Note: the PDK is modified. The flow below ran on IHP SG13G2 with a modified .lib file, in which the cells' delays, pin capacitances and power were randomly rescaled. The results are therefore not those of the original IHP SG13G2. The other PDK files (.lef, .gds, wire RC) are unchanged.

===== config.mk =====
export PLATFORM = ihp-sg13g2
export DESIGN_NAME = serial_comp
export DESIGN_NICKNAME = d
export VERILOG_FILES = /design/src/rtl/serial_comp.sv
export SDC_FILE = /design/constraint.sdc
export NUM_CORES = 1
export LEC_CHECK = 0
export BUFFER_PORTS_ARGS = -buffer_cell sg13g2_buf_4
export CAP_MARGIN = 20
export CORE_MARGIN = 20
export CORE_UTILIZATION = 54
export DETAILED_ROUTE_END_ITERATION = 6
export GPL_TIMING_DRIVEN = 1
export LIB_FILES = /design/modified/sg13g2_stdcell_typ_1p20V_25C.lib
export PLACE_DENSITY_LB_ADDON = 0.2
export RECOVER_POWER = 50
export SYNTH_ARGS = -nofsm -noshare
export SYNTH_HDL_FRONTEND = slang
export SYNTH_SLANG_ARGS = --single-unit

===== constraint.sdc =====
create_clock -name clk -period 1 [get_ports clk]
set_input_delay 0 -clock clk [delete_from_list [all_inputs] [get_ports clk]]
set_output_delay 0 -clock clk [all_outputs]
set_load 0.005 [all_outputs]

===== src/rtl/serial_comp.sv =====
// Digit-serial magnitude comparator: examines DIGIT bits per cycle from the MSB
// and stops at the first differing digit. Signed compares flip both MSBs.
module serial_comp #(
    parameter int WIDTH = 8,
    parameter int DIGIT = 2
) (
    input  logic                                 clk,
    input  logic                                 rst,
    input  logic                                 start,
    input  logic                                 signed_mode,
    input  logic [WIDTH-1:0]                     x,
    input  logic [WIDTH-1:0]                     y,
    output logic                                 busy,
    output logic                                 done,
    output logic                                 xly,
    output logic                                 xgy,
    output logic                                 xey,
    output logic [$clog2(WIDTH/DIGIT+1)-1:0]     ndig
);
    localparam int NDIG = WIDTH / DIGIT;
    localparam int NW   = $clog2(NDIG + 1);
    localparam int IW   = (NDIG > 1) ? $clog2(NDIG) : 1;

    typedef enum logic [1:0] {IDLE, RUN, DONE} state_t;
    state_t state, nxt;

    logic [WIDTH-1:0] xr, yr, xs, ys;
    logic [IW-1:0]    idx;
    logic [DIGIT-1:0] xd, yd;
    logic             load, last, decide;

    assign load   = start && (state != RUN);
    // Shift the current digit up to the MSB end so one fixed slice reads it.
    assign xs     = xr << (int'(idx) * DIGIT);
    assign ys     = yr << (int'(idx) * DIGIT);
    assign xd     = xs[WIDTH-1 -: DIGIT];
    assign yd     = ys[WIDTH-1 -: DIGIT];
    assign last   = (idx == IW'(NDIG - 1));
    assign decide = (xd != yd) || last;

    always_ff @(posedge clk) begin
        if (rst) state <= IDLE;
        else     state <= nxt;
    end

    always_comb begin
        nxt = state;
        case (state)
            IDLE:    if (start) nxt = RUN;
            RUN:     if (decide) nxt = DONE;
            DONE:    nxt = start ? RUN : IDLE;
            default: nxt = IDLE;
        endcase
    end

    always_comb begin
        busy = (state == RUN);
        done = (state == DONE);
    end

    always_ff @(posedge clk) begin
        if (rst) begin
            xly  <= 1'b0;
            xgy  <= 1'b0;
            xey  <= 1'b0;
            ndig <= '0;
        end else if (load) begin
            // Offset-binary in signed mode turns the rest into an unsigned compare.
            xr  <= {x[WIDTH-1] ^ signed_mode, x[WIDTH-2:0]};
            yr  <= {y[WIDTH-1] ^ signed_mode, y[WIDTH-2:0]};
            idx <= '0;
        end else if (state == RUN) begin
            idx <= idx + IW'(1);
            if (decide) begin
                xly  <= (xd < yd);
                xgy  <= (xd > yd);
                xey  <= (xd == yd);
                ndig <= NW'(idx) + NW'(1);
            end
        end
    end
endmodule


===== ihp-sg13g2_excerpts/config.mk =====
# From ihp-sg13g2/config.mk (excerpt)
# A value set with ?= is a default, which the design's own settings replace.
export DONT_USE_CELLS += \
sg13g2_lgcp_1 \
sg13g2_sighold \
sg13g2_slgcp_1 \
sg13g2_dfrbp_2
export CORE_MARGIN ?= 17.5
export PLACE_DENSITY ?= 0.65
export MIN_ROUTING_LAYER    ?= Metal2
export MAX_ROUTING_LAYER    ?= Metal5

===== ihp-sg13g2_excerpts/tech.lef =====
# From ihp-sg13g2/lef/sg13g2_tech.lef (excerpt)
LAYER Metal1
  TYPE ROUTING ;
  DIRECTION HORIZONTAL ;
  PITCH 0.42 ;
  WIDTH 0.16 ;
END Metal1
LAYER Metal2
  TYPE ROUTING ;
  DIRECTION VERTICAL ;
  PITCH 0.48 ;
  WIDTH 0.20 ;
END Metal2
LAYER Metal3
  TYPE ROUTING ;
  DIRECTION HORIZONTAL ;
  PITCH 0.42 ;
  WIDTH 0.20 ;
END Metal3
LAYER Metal4
  TYPE ROUTING ;
  DIRECTION VERTICAL ;
  PITCH 0.48 ;
  WIDTH 0.20 ;
END Metal4
LAYER Metal5
  TYPE ROUTING ;
  DIRECTION HORIZONTAL ;
  PITCH 0.42 ;
  WIDTH 0.20 ;
END Metal5
# From ihp-sg13g2/lef/sg13g2_stdcell.lef (excerpt)
SITE CoreSite
  CLASS CORE ;
  SIZE 0.48 BY 3.78 ;
END CoreSite

===== ihp-sg13g2_excerpts/setRC.tcl =====
# From ihp-sg13g2/setRC.tcl (excerpt)
# Resistance in kohm and capacitance in pF, per um of wire. Final timing uses extracted values instead.
set_layer_rc -layer Metal2 -resistance 2.53519E-03 -capacitance 1.69121E-04
set_layer_rc -layer Metal3 -resistance 1.54329E-03 -capacitance 1.82832E-04
set_layer_rc -layer Metal4 -resistance 6.31424E-04 -capacitance 1.66454E-04
set_layer_rc -layer Metal5 -resistance 6.84051E-04 -capacitance 8.57431E-05
set_wire_rc -signal -resistance 2.07259E-03 -capacitance 1.73072E-04
set_wire_rc -clock -resistance 2.48603E-03 -capacitance 1.44812E-04

===== ihp-sg13g2_excerpts/modified/cells.lib =====
/* Modified .lib (not the original IHP SG13G2 values) */
/* An excerpt, not the whole library; the values are the modified ones that the flow read. It holds,
   for a selection of cell families, the type with the most instances after synthesis (run 1). Some
   cells of the worst setup path after layout (run 1) are included. Some of that path's arcs have
   their delay table, with only the index points near the path's slews and loads. Of an arc's
   conditions, only those that set its delay on the path are kept. The other tables are samples, cut
   to their first index points. Other cells, attributes and tables are omitted. */
/* /design/modified/sg13g2_stdcell_typ_1p20V_25C.lib (modified) */
library (sg13g2_stdcell_typ_1p20V_25C) {
  delay_model : table_lookup;
  capacitive_load_unit (1,pf);
  leakage_power_unit : "1pW";
  time_unit : "1ns";
  voltage_unit : "1V";
  nom_voltage : 1.2;
  power_lut_template (POWER_7x7ds1) {
    variable_1 : input_transition_time;
    variable_2 : total_output_net_capacitance;
  }
  lu_table_template (TIMING_DELAY_7x7ds1) {
    variable_1 : input_net_transition;
    variable_2 : total_output_net_capacitance;
  }
  power_lut_template (passive_POWER_7x1ds1) {
    variable_1 : input_transition_time;
  }
  cell (sg13g2_a21oi_1) {
    area : 9.072;
    cell_leakage_power : 143.096;
    pin (Y) {
      direction : "output";
      function : "!((A1*A2)+B1)";
      timing () {
        related_pin : "B1";
        timing_sense : negative_unate;
        timing_type : combinational;
        when : "(A1 * !A2)";
        cell_rise (TIMING_DELAY_7x7ds1) {
          index_1 ("0.0186, 0.0966");
          index_2 ("0.001, 0.0234");
          values ( \
            "0.0314188, 0.126296", \
            "0.0507467, 0.151314" \
          );
        }
      }
      internal_power () {
        related_pin : "B1";
        rise_power (POWER_7x7ds1) {
          index_1 ("0.0186, 0.0966");
          index_2 ("0.001, 0.0234");
          values ( \
            "0.00317488, 0.00380834", \
            "0.00309073, 0.00345601" \
          );
        }
      }
    }
    pin (A1) {
      direction : "input";
      capacitance : 0.00301392;
    }
    pin (A2) {
      direction : "input";
      capacitance : 0.00304949;
    }
    pin (B1) {
      direction : "input";
      capacitance : 0.00287829;
    }
  }
  cell (sg13g2_and4_1) {
    area : 14.5152;
    cell_leakage_power : 186.848;
    pin (X) {
      direction : "output";
      function : "(A*B*C*D)";
      timing () {
        related_pin : "A";
        timing_sense : positive_unate;
        timing_type : combinational;
        cell_rise (TIMING_DELAY_7x7ds1) {
          index_1 ("0.0186, 0.0966, 0.174");
          index_2 ("0.001, 0.0234");
          values ( \
            "0.0716833, 0.123889", \
            "0.0906318, 0.14327", \
            "0.106108, 0.159324" \
          );
        }
      }
    }
    pin (A) {
      direction : "input";
      capacitance : 0.00213279;
    }
    pin (B) {
      direction : "input";
      capacitance : 0.00224621;
    }
    pin (C) {
      direction : "input";
      capacitance : 0.00224207;
    }
    pin (D) {
      direction : "input";
      capacitance : 0.00224924;
    }
  }
  cell (sg13g2_buf_4) {
    area : 14.5152;
    pin (X) {
      direction : "output";
      function : "A";
      timing () {
        related_pin : "A";
        timing_sense : positive_unate;
        timing_type : combinational;
        cell_rise (TIMING_DELAY_7x7ds1) {
          index_1 ("0.0186, 0.0966");
          index_2 ("0.001, 0.0936");
          values ( \
            "0.0573988, 0.118642", \
            "0.0911752, 0.153377" \
          );
        }
      }
    }
    pin (A) {
      direction : "input";
      capacitance : 0.00322087;
    }
  }
  cell (sg13g2_buf_8) {
    area : 23.5872;
    cell_leakage_power : 1101.38;
    pin (X) {
      direction : "output";
      function : "A";
    }
    pin (A) {
      direction : "input";
      capacitance : 0.00745223;
    }
  }
  cell (sg13g2_dfrbpq_1) {
    area : 48.9888;
    cell_leakage_power : 872.982;
    pin (Q) {
      direction : "output";
      function : "IQ";
      timing () {
        related_pin : "CLK";
        timing_sense : non_unate;
        timing_type : rising_edge;
        cell_rise (TIMING_DELAY_7x7ds1) {
          index_1 ("0.0186, 0.0966, 0.174");
          index_2 ("0.001, 0.0234, 0.039");
          values ( \
            "0.0859716, 0.121856, 0.14568", \
            "0.106636, 0.142836, 0.166724", \
            "0.120754, 0.156888, 0.180769" \
          );
        }
      }
    }
    pin (CLK) {
      direction : "input";
      capacitance : 0.00299125;
      internal_power () {
        rise_power (passive_POWER_7x1ds1) {
          index_1 ("0.0186, 0.0966");
          values ( \
            "0.0122619, 0.0118332" \
          );
        }
      }
    }
    pin (D) {
      direction : "input";
      capacitance : 0.00153319;
    }
    pin (RESET_B) {
      direction : "input";
      capacitance : 0.00549359;
    }
    ff (IQ,IQN) {
      clear : "RESET_B'";
      clocked_on : "CLK";
      next_state : "D";
    }
  }
  cell (sg13g2_inv_1) {
    area : 5.4432;
    cell_leakage_power : 76.8639;
    pin (Y) {
      direction : "output";
      function : "!(A)";
      timing () {
        related_pin : "A";
        timing_sense : negative_unate;
        timing_type : combinational;
        cell_fall (TIMING_DELAY_7x7ds1) {
          index_1 ("0.0186, 0.0966, 0.174");
          index_2 ("0.001, 0.0234");
          values ( \
            "0.0172989, 0.0627689", \
            "0.0345253, 0.102529", \
            "0.0438539, 0.132149" \
          );
        }
      }
    }
    pin (A) {
      direction : "input";
      capacitance : 0.0026954;
    }
  }
  cell (sg13g2_mux2_1) {
    area : 18.144;
    cell_leakage_power : 359.655;
    pin (X) {
      direction : "output";
      function : "(!S*A0)+(S*A1)";
      timing () {
        related_pin : "A0";
        timing_sense : positive_unate;
        timing_type : combinational;
        cell_rise (TIMING_DELAY_7x7ds1) {
          index_1 ("0.0186, 0.0966, 0.174");
          index_2 ("0.001, 0.0234, 0.039");
          values ( \
            "0.0645429, 0.122237, 0.158501", \
            "0.0935559, 0.151521, 0.187865", \
            "0.113299, 0.171994, 0.208454" \
          );
        }
      }
      internal_power () {
        related_pin : "S";
        rise_power (POWER_7x7ds1) {
          index_1 ("0.0186, 0.0966, 0.174");
          index_2 ("0.001, 0.0234");
          values ( \
            "0.00980291, 0.010214", \
            "0.00970426, 0.0100945", \
            "0.00967057, 0.00998431" \
          );
        }
      }
    }
    pin (A0) {
      direction : "input";
      capacitance : 0.00261372;
    }
    pin (A1) {
      direction : "input";
      capacitance : 0.00271153;
    }
    pin (S) {
      direction : "input";
      capacitance : 0.00474729;
    }
  }
  cell (sg13g2_nand2b_1) {
    area : 9.072;
    cell_leakage_power : 174.92;
    pin (Y) {
      direction : "output";
      function : "!(!A_N*B)";
      timing () {
        related_pin : "A_N";
        timing_sense : positive_unate;
        timing_type : combinational;
        cell_rise (TIMING_DELAY_7x7ds1) {
          index_1 ("0.0186, 0.0966, 0.174");
          index_2 ("0.001, 0.0234, 0.039");
          values ( \
            "0.0349002, 0.0787672, 0.107926", \
            "0.0572455, 0.101495, 0.130779", \
            "0.0713383, 0.115992, 0.145231" \
          );
        }
      }
    }
    pin (A_N) {
      direction : "input";
      capacitance : 0.00206281;
    }
    pin (B) {
      direction : "input";
      capacitance : 0.00278334;
    }
  }
  cell (sg13g2_nor2_1) {
    area : 7.2576;
    pin (Y) {
      direction : "output";
      function : "!(A+B)";
      timing () {
        related_pin : "B";
        timing_sense : negative_unate;
        timing_type : combinational;
        cell_fall (TIMING_DELAY_7x7ds1) {
          index_1 ("0.0186, 0.0966, 0.174");
          index_2 ("0.001, 0.0234, 0.039");
          values ( \
            "0.0199642, 0.0671039, 0.098472", \
            "0.0393088, 0.109001, 0.143044", \
            "0.0496347, 0.140283, 0.180351" \
          );
        }
      }
    }
    pin (A) {
      direction : "input";
      capacitance : 0.00380085;
    }
    pin (B) {
      direction : "input";
      capacitance : 0.00364882;
    }
  }
  cell (sg13g2_nor3_1) {
    area : 9.072;
    cell_leakage_power : 121.708;
    pin (Y) {
      direction : "output";
      function : "!(A+B+C)";
    }
    pin (A) {
      direction : "input";
      capacitance : 0.00376372;
    }
    pin (B) {
      direction : "input";
      capacitance : 0.00377783;
    }
    pin (C) {
      direction : "input";
      capacitance : 0.00362345;
    }
  }
  cell (sg13g2_o21ai_1) {
    area : 9.072;
    cell_leakage_power : 295.071;
    pin (Y) {
      direction : "output";
      function : "!((A1+A2)*B1)";
      timing () {
        related_pin : "A1";
        timing_sense : negative_unate;
        timing_type : combinational;
        cell_rise (TIMING_DELAY_7x7ds1) {
          index_1 ("0.0186, 0.0966");
          index_2 ("0.001, 0.0234, 0.039");
          values ( \
            "0.0507995, 0.169957, 0.251548", \
            "0.0724647, 0.194584, 0.276391" \
          );
        }
      }
    }
    pin (A1) {
      direction : "input";
      capacitance : 0.00445045;
    }
    pin (A2) {
      direction : "input";
      capacitance : 0.00440959;
    }
    pin (B1) {
      direction : "input";
      capacitance : 0.00423671;
    }
  }
  cell (sg13g2_or2_1) {
    area : 9.072;
    cell_leakage_power : 124.087;
    pin (X) {
      direction : "output";
      function : "(A+B)";
      timing () {
        related_pin : "A";
        timing_sense : positive_unate;
        timing_type : combinational;
        cell_rise (TIMING_DELAY_7x7ds1) {
          index_1 ("0.0186, 0.0966, 0.174");
          index_2 ("0.001, 0.0234");
          values ( \
            "0.0535484, 0.116224", \
            "0.0888539, 0.152027", \
            "0.111622, 0.175621" \
          );
        }
      }
    }
    pin (A) {
      direction : "input";
      capacitance : 0.00333281;
    }
    pin (B) {
      direction : "input";
      capacitance : 0.00310111;
    }
  }
  cell (sg13g2_tiehi) {
    area : 7.2576;
    cell_leakage_power : 135.294;
    pin (L_HI) {
      direction : "output";
      function : "1";
    }
  }
  cell (sg13g2_xnor2_1) {
    area : 14.5152;
    cell_leakage_power : 451.859;
    pin (Y) {
      direction : "output";
      function : "!(A^B)";
      timing () {
        related_pin : "A";
        timing_sense : non_unate;
        timing_type : combinational;
        cell_rise (TIMING_DELAY_7x7ds1) {
          index_1 ("0.0186, 0.0966, 0.174");
          index_2 ("0.001, 0.0234");
          values ( \
            "0.0299179, 0.102528", \
            "0.0450658, 0.120221", \
            "0.054476, 0.135502" \
          );
        }
      }
    }
    pin (A) {
      direction : "input";
      capacitance : 0.00550935;
    }
    pin (B) {
      direction : "input";
      capacitance : 0.00498654;
    }
  }
}

The following results are with the modified .lib, not the original.
* Use of the excerpt's cells after synthesis (run 1)
Instances and area:
- dfrbpq_1 | number 26, total area 1273.7 sq um
- mux2_1 | number 8, total area 145.2 sq um
- a21oi_1 | number 8, total area 72.6 sq um
- xnor2_1 | number 4, total area 58.1 sq um
- nand2b_1 | number 4, total area 36.3 sq um
- inv_1 | number 4, total area 21.8 sq um
- nor3_1 | number 3, total area 27.2 sq um
- nor2_1 | number 3, total area 21.8 sq um
- buf_8 | number 2, total area 47.2 sq um
- o21ai_1 | number 2, total area 18.1 sq um
- or2_1 | number 2, total area 18.1 sq um
- and4_1 | number 1, total area 14.5 sq um
- tiehi | number 1, total area 7.3 sq um
- types not in the excerpt (15) | number 32, total area 511.6 sq um
- total | number 100, total area 2273.4 sq um

* Slew, load and delay along the final worst setup path (run 1)
Extracted parasitics: loads include the wires, and delays are computed at the effective capacitance, not at the whole load.
Start of the path: path kind input to register, arrival at the input port 0.0000 ns
Arcs:
- dlygate4sd3_1 | arc A -> X, edges rise -> rise, wire delay to the input 0.0000 ns, input slew 0.0001 ns, fanout 1, load capacitance 0.0058 pF, cell delay 0.2852 ns
- buf_4 | arc A -> X, edges rise -> rise, wire delay to the input 0.0001 ns, input slew 0.0359 ns, fanout 2, load capacitance 0.0092 pF, cell delay 0.0704 ns
- inv_1 | arc A -> Y, edges rise -> fall, wire delay to the input 0.0001 ns, input slew 0.0222 ns, fanout 2, load capacitance 0.0147 pF, cell delay 0.0463 ns
- nor3_2 | arc A -> Y, edges fall -> rise, wire delay to the input 0.0002 ns, input slew 0.0438 ns, fanout 4, load capacitance 0.0216 pF, cell delay 0.1548 ns
- buf_1 | arc A -> X, edges rise -> rise, wire delay to the input 0.0003 ns, input slew 0.1510 ns, fanout 8, load capacitance 0.0517 pF, cell delay 0.1962 ns
- buf_1 | arc A -> X, edges rise -> rise, wire delay to the input 0.0014 ns, input slew 0.1744 ns, fanout 4, load capacitance 0.0210 pF, cell delay 0.1324 ns
- nor2_1 | arc B -> Y, edges rise -> fall, wire delay to the input 0.0001 ns, input slew 0.0763 ns, fanout 1, load capacitance 0.0062 pF, cell delay 0.0491 ns
- a21oi_1 | arc B1 -> Y, edges fall -> rise, wire delay to the input 0.0001 ns, input slew 0.0328 ns, fanout 1, load capacitance 0.0051 pF, cell delay 0.0525 ns
End of the path: arrival 0.9892 ns, data required time 1.0938 ns, setup slack 0.1046 ns

The following results are with the modified .lib, not the original.
==> results.py, run 1 <==
metrics = {
    "logic_synthesis": {
        "ys_top_cells_by_area": "dfrbpq_1, mux4_1, mux2_1",
        "synth_common_cells": "dfrbpq_1, a21oi_1, mux2_1",
        "ys.flop_type": "dfrbpq_1",
        "synth_area_leader_cell": "dfrbpq_1",
        "yosys_register_bits": 26,
        "ys_types": 28,
        "synth_most_common_cell": "dfrbpq_1",
        "synth.yosys.seq_area_share_pct": 56.0,
        "yosys_warnings": 1,
        "syn_inst": 100,
        "avgSynthCellArea_sq_um": 22.7,
        "synth.top_cell.area_share_pct": 56.0,
        "synth_area_sq_mm": 0.00227,
    },
    "die": {
        "die_area_sq_mm": 0.0110,
        "initial_core_util_pct": 58.4,
        "fp.dieH_um": 105,
        "fp.dieW_um": 105,
        "num_tap_cells": 0,
        "io_pins": 28,
        "row_count": 16,
        "core_area_sq_mm": 0.00389,
    },
    "grt": {
        "grt_max_degree": 9,
        "antenna_found_initial": 0,
        "grt_pass1_vias": 1036,
        "grt_pass1_wl_um": 6960,
        "track_usage_pct": 5.93,
        "grt-ovfl-total": 0,
    },
    "place": {
        "gp_congestion": 0.518,
        "dpl.hpwl_um": 2970,
        "port-buffer-count": 27,
    },
    "finish": {
        "nets": 200,
        "multiInputGateArea_sq_um": 891,
        "register_area_sq_mm": 0.00127,
        "syn_to_final_growth_pct": 41.4,
        "diodes": 0,
        "drive_above_1_share_pct": 19.4,
        "fillers": 139,
    },
    "timing": {
        "max_freq_mhz": 1120,
        "rsz0062_at_grt": "false",
        "finalCritPeriodShare_pct": 89.5,
        "maxSlewHeadroom_pct": 93.0,
        "tns_ns": 0,
        "slew_violations": 0,
        "fin_crit_ns": 0.895,
        "drv_fanout": 0,
        "setup_viol": 0,
        "holdWs_ns": 0.174,
        "fin_skew_ns": 0.00702,
        "worst_pin_slew_ns": 0.174,
        "hold_viol": 0,
    },
    "worst_hold_path": {
        "holdCritPathClass": "flop to flop",
        "holdPathStages": 2,
    },
    "setup_path": {
        "crit_required_ns": 1.09,
        "crit_top_cell": "buf_1",
        "r2r_slack_ns": 0.13,
        "critPathBufInv": 5,
        "crit_path_top_delay_cell": "dlygate4sd3_1",
        "arrival_ns": 0.99,
        "max_stage_delay_ns": 0.29,
        "cp_top_family": "buffers and inverters",
        "r2r_cells": 7,
        "cp_cell_sequence": "dlygate4sd3_1 > buf_4 > inv_1 > nor3_2 > buf_1 > buf_1 > nor2_1 > a21oi_1",
        "worstSetupStartpointType": "input pin",
        "critPathMaxFanout": 8,
        "critPathKind": "input pin to flop",
        "crit_cells": 8,
        "worst_setup_path_end_kind": "flop",
    },
    "clock_tree": {
        "clk_pin_slew_worst_paths_ns": 0.06,
        "cts_buffers": 5,
        "clock-sinks": 26,
        "clock_latency_ns": 0.16,
        "hold_buffers": 20,
        "clockRootBuffer": "buf_2",
        "htreeDepth": 2,
        "cts_buffer_depth": 2,
        "post_cts_resized": 0,
        "cts_tree": "done",
        "postCtsSetupRepairBufs": 0,
    },
    "pwr": {
        "ir_drop_v": 0.00951,
        "p_leak_nw": 130,
        "power_density_mw_per_mm2": 1140,
    },
    "detailed_routing": {
        "vias": 953,
        "ant_nets": 0,
        "drtIter0Drc": 64,
        "drc": 0,
        "vias_per_cell": 5.29,
        "wire_per_inst_um": 23.8,
        "first_pass_iters": 4,
        "drt_wl_total_um": 4280,
    },
    "outcome": {
        "status": "complete, no violations",
    },
    "job": {
        "drv_cap": 0,
    },
}
[final timing paths]
kind | start | to
max reg2reg | state[1] | xr[7]
min reg2reg | ndig[2] | ndig[2]
min | ndig[2] | ndig[2]
max | start | xr[7]
[metal layers]
metal / wire length, um / up-vias / track usage (%) / part of all wire [%]
Metal5: 0 / - / 0 / 0
Metal4: 60 / 0 / 0 / 1.4
Metal3: 1780 / 8 / 8.47 / 41
Metal2: 2440 / 436 / 16.3 / 57
Metal1: - / 509 / - / -
[registers in the layout, summed over array words and instances, names as in the netlist]
| register | count |
|---|---|
| xr | 8 |
| yr | 8 |
| xgy | 1 |
| xly | 1 |
| idx | 2 |
| state | 2 |
| ndig | 3 |
| xey | 1 |
[tightest hold or removal path, stage by stage, from the launching register on]
cell and delay, ns:
dfrbpq_1 0.10, nand2_1 0.02, a21oi_1 0.03
[power breakdown]
| part | switching [W] | internal [W] |
|---|---|---|
| Sequential | 0.000119 | 0.00191 |
| Clock | 0.000223 | 0.000325 |
| Combinational | 0.000367 | 0.000707 |
[per-stage QoR]
stage | cells | power, W | setup slack [ns] | util [%] | cell area (sq um)
3_3_place_gp | 153 | 0.00301 | 0.195 | 72.5 | 2820
6_report | 180 | 0.00365 | 0.105 | 82.6 | 3220
4_1_cts | 180 | 0.00367 | 0.156 | 82.8 | 3220
3_5_place_dp | 153 | 0.00305 | 0.178 | 72.5 | 2820
2_1_floorplan | 125 | 0.00277 | 0.248 | - | 2450
5_1_grt | 180 | 0.00379 | 0.0576 | 82.6 | 3220
[cell usage in the layout, fill, tap and decap left out, drive strengths merged, types with 3 or more instances in the layout]
master       instances
tiehi               26
xnor2                4
mux4                 4
dlygate4sd3         20
inv                  5
dlygate4sd2          7
a21oi                8
nand3                3
buf                 32
nand2b               5
dfrbpq              26
mux2                14
a21o                 4
nand2                3
nor3                 4
nor2                 3
[kinds of logic (layout without fill, tap and decap cells)]
group           after synthesis  count (layout)  synth area share [%]
simple gates                 26              26                  11.1
compound gates               16              16                  7.18
other cells                   1              26                 0.319
mux                          18              18                  18.4
flops                        26              26                  56.0
xor+xnor                      4               4                  2.55
buf+inv                       9              64                  4.47
[layout make-up]
| class | instances | area share [%] |
|---|---|---|
| sequential | 26 | 39.6 |
| multi-input combinational | 64 | 27.7 |
| timing repair buffer | 52 | 23.3 |
| tie | 26 | 5.87 |
| clock buffer | 7 | 2.31 |
| inverter | 5 | 1.24 |
Power figures use the tool's default switching activity.
==> run 2, diff against run 1 <==
- CAP_MARGIN: 20 -> default
- CORE_UTILIZATION: 54 -> 25
- CTS_BUF_LIST: default -> sg13g2_buf_16
The following results are with the modified .lib, not the original.
==> run 2 against run 1 <==
Net effect:
- via count is 14% lower
- total power up 28%
- combinational power is 11% lower
- final area decreased by 4.7%
- sequential power about the same
- final cell count decreased by 11%
- critical endpoint unchanged
- clock power grew to 3.1 times the previous value
- die area grew 67%
- critical path type is now flop to flop
- sequential cell count unchanged
- non-clock buffer count down 19
- global-route usage is 2.8 points lower
- register-to-register slack improved by 0.04 ns
==> results.py, run 2 (synthesized netlist as in run 1, its figures left out) <==
metrics = {
    "timing": {
        "setup_viol": 0,
        "drv_fanout": 0,
        "holdWs_ns": 0.0210,
        "max_freq_mhz": 1210,
        "tns_ns": 0,
        "finalCritPeriodShare_pct": 82.9,
        "worst_pin_slew_ns": 0.199,
        "fin_skew_ns": 0.00182,
        "slew_violations": 0,
        "rsz0062_at_grt": "false",
        "fin_crit_ns": 0.829,
        "hold_viol": 0,
        "maxSlewHeadroom_pct": 92.1,
    },
    "finish": {
        "design_area_sq_mm": 0.00306,
        "reg.largest.list": "xr x8, yr x8, ndig x3",
        "finish.utilization_pct": 35.5,
        "syn_to_final_growth_pct": 34.7,
        "nets": 181,
        "fin_cells": 161,
        "diodes": 0,
        "mostFrequentLayoutCells": "dfrbpq_1, tiehi, buf_4, mux2_1, a21oi_1",
        "drive_above_1_share_pct": 21.1,
        "fillers": 552,
    },
    "pwr": {
        "netSwitchingPower_w": 0.000760,
        "switching_share_pct": 16.2,
        "clkPwrFrac_pct": 35.9,
        "share_seq_of_total_power_pct": 43.7,
        "p_leak_nw": 824,
        "p_int_w": 0.00393,
        "ir_drop_v": 0.00877,
        "power_density_mw_per_mm2": 1530,
        "p_comb_share_pct": 20.4,
    },
    "detailed_routing": {
        "ant_nets": 0,
        "vias_per_cell": 5.11,
        "vias": 823,
        "drt_wl_total_um": 3740,
        "drc": 0,
        "first_pass_iters": 4,
        "wire_per_inst_um": 23.2,
        "drtIter0Drc": 29,
    },
    "setup_path": {
        "crit_required_ns": 1.04,
        "worstSetupStartpointType": "flop",
        "critPathMaxFanout": 7,
        "max_stage_delay_ns": 0.17,
        "cp_cell_sequence": "nand2b_1 > inv_8 > nor3_2 > buf_2 > buf_1 > nor2_1 > a21oi_1",
        "crit_path_top_delay_cell": "nor3_2",
        "arrival_ns": 0.87,
        "worst_setup_path_end_kind": "flop",
        "critPathKind": "flop to flop",
    },
    "grt": {
        "grt_max_degree": 9,
        "track_usage_pct": 3.08,
        "grt_pass1_wl_um": 5840,
        "antenna_found_initial": 0,
        "grt-ovfl-total": 0,
        "grt_pass1_vias": 919,
    },
    "die": {
        "core_area_sq_mm": 0.00862,
        "initial_core_util_pct": 26.4,
        "num_tap_cells": 0,
        "die_area_sq_mm": 0.0183,
        "io_pins": 28,
        "fp.dieW_um": 135,
        "fp.dieH_um": 135,
        "row_count": 24,
    },
    "clock_tree": {
        "clock_latency_ns": 0.11,
        "cts_tree": "done",
        "cts_buffer_depth": 2,
        "clk_pin_slew_worst_paths_ns": 0.02,
        "post_cts_resized": 0,
        "clock-sinks": 26,
        "clockRootBuffer": "buf_16",
        "hold_buffers": 0,
        "postCtsSetupRepairBufs": 0,
        "cts_buffers": 5,
        "htreeDepth": 2,
    },
    "place": {
        "place_area_sq_mm": 0.00283,
        "post-place-cells": 154,
        "gp_congestion": 0.495,
        "dpl.hpwl_um": 3010,
        "port-buffer-count": 27,
    },
    "outcome": {
        "status": "complete, no violations",
    },
    "worst_hold_path": {
        "holdCritPathClass": "input pin to flop",
    },
    "job": {
        "drv_cap": 0,
    },
}
==> run 2: cell types whose count changed in the layout (fill, tap and decap cells not counted) <==
cell	before	now
buf_1	6	5
dlygate4sd3_1	20	0
nand2b_2	1	0
nand2b_1	4	5
inv_1	4	6
buf_2	5	1
buf_4	21	20
buf_16	0	5
==> run 2: per-layer routing <==
layer   up-vias  wire, um  GRT usage, %
Metal5        -         0             0
Metal4        0        27             0
Metal3        6      1870          5.38
Metal2      338      1840          7.14
Metal1      479         -             -
==> run 2: stage by stage <==
stage	setup slack [ns]	power, W
2_1_floorplan	0.248	0.00277
3_3_place_gp	0.179	0.00305
3_5_place_dp	0.178	0.00306
4_1_cts	0.175	0.00476
5_1_grt	0.0827	0.00486
6_report	0.171	0.00469
==> run 2: worst max-delay path, delay by kind of cell, from the launching register on <==
kind / cells / cell delay, ns
flops: 1 / 0.10
compound gates: 1 / 0.04
buf+inv: 3 / 0.28
simple gates: 3 / 0.35
==> run 2: worst paths after layout <==
kind / slack [ns] / cells after the start / start / end
worst max-delay path: 0.17 / 7 / state[1] / xr[7]
worst min-delay path: 0.02 / 2 / rst / state[0]
worst min register to register: 0.16 / 2 / ndig[2] / ndig[2]
worst max register to register: 0.17 / 7 / state[1] / xr[7]
==> run 2: power groups by stage <==
| stage | registers, W | clock network [W] | logic, W |
|---|---|---|---|
| 6_report | 0.00205 | 0.00169 | 0.000957 |
| 5_1_grt | 0.00208 | 0.00174 | 0.00104 |
| 3_3_place_gp | 0.00207 | 0 | 0.000981 |
| 4_1_cts | 0.00207 | 0.00171 | 0.000984 |
| 2_1_floorplan | 0.00199 | 0 | 0.000774 |
| 3_5_place_dp | 0.00208 | 0 | 0.000981 |
==> run 2: area by class of cell <==
class | instances | area, sq um | area share, %
clock inverters | 2 | 10.9 | 0.355
inverters | 5 | 39.9 | 1.30
clock buffers | 5 | 227 | 7.41
repair buffers | 33 | 437 | 14.3
multi-input cells | 64 | 885 | 28.9
tie cells | 26 | 189 | 6.16
flip-flops and latches | 26 | 1270 | 41.6
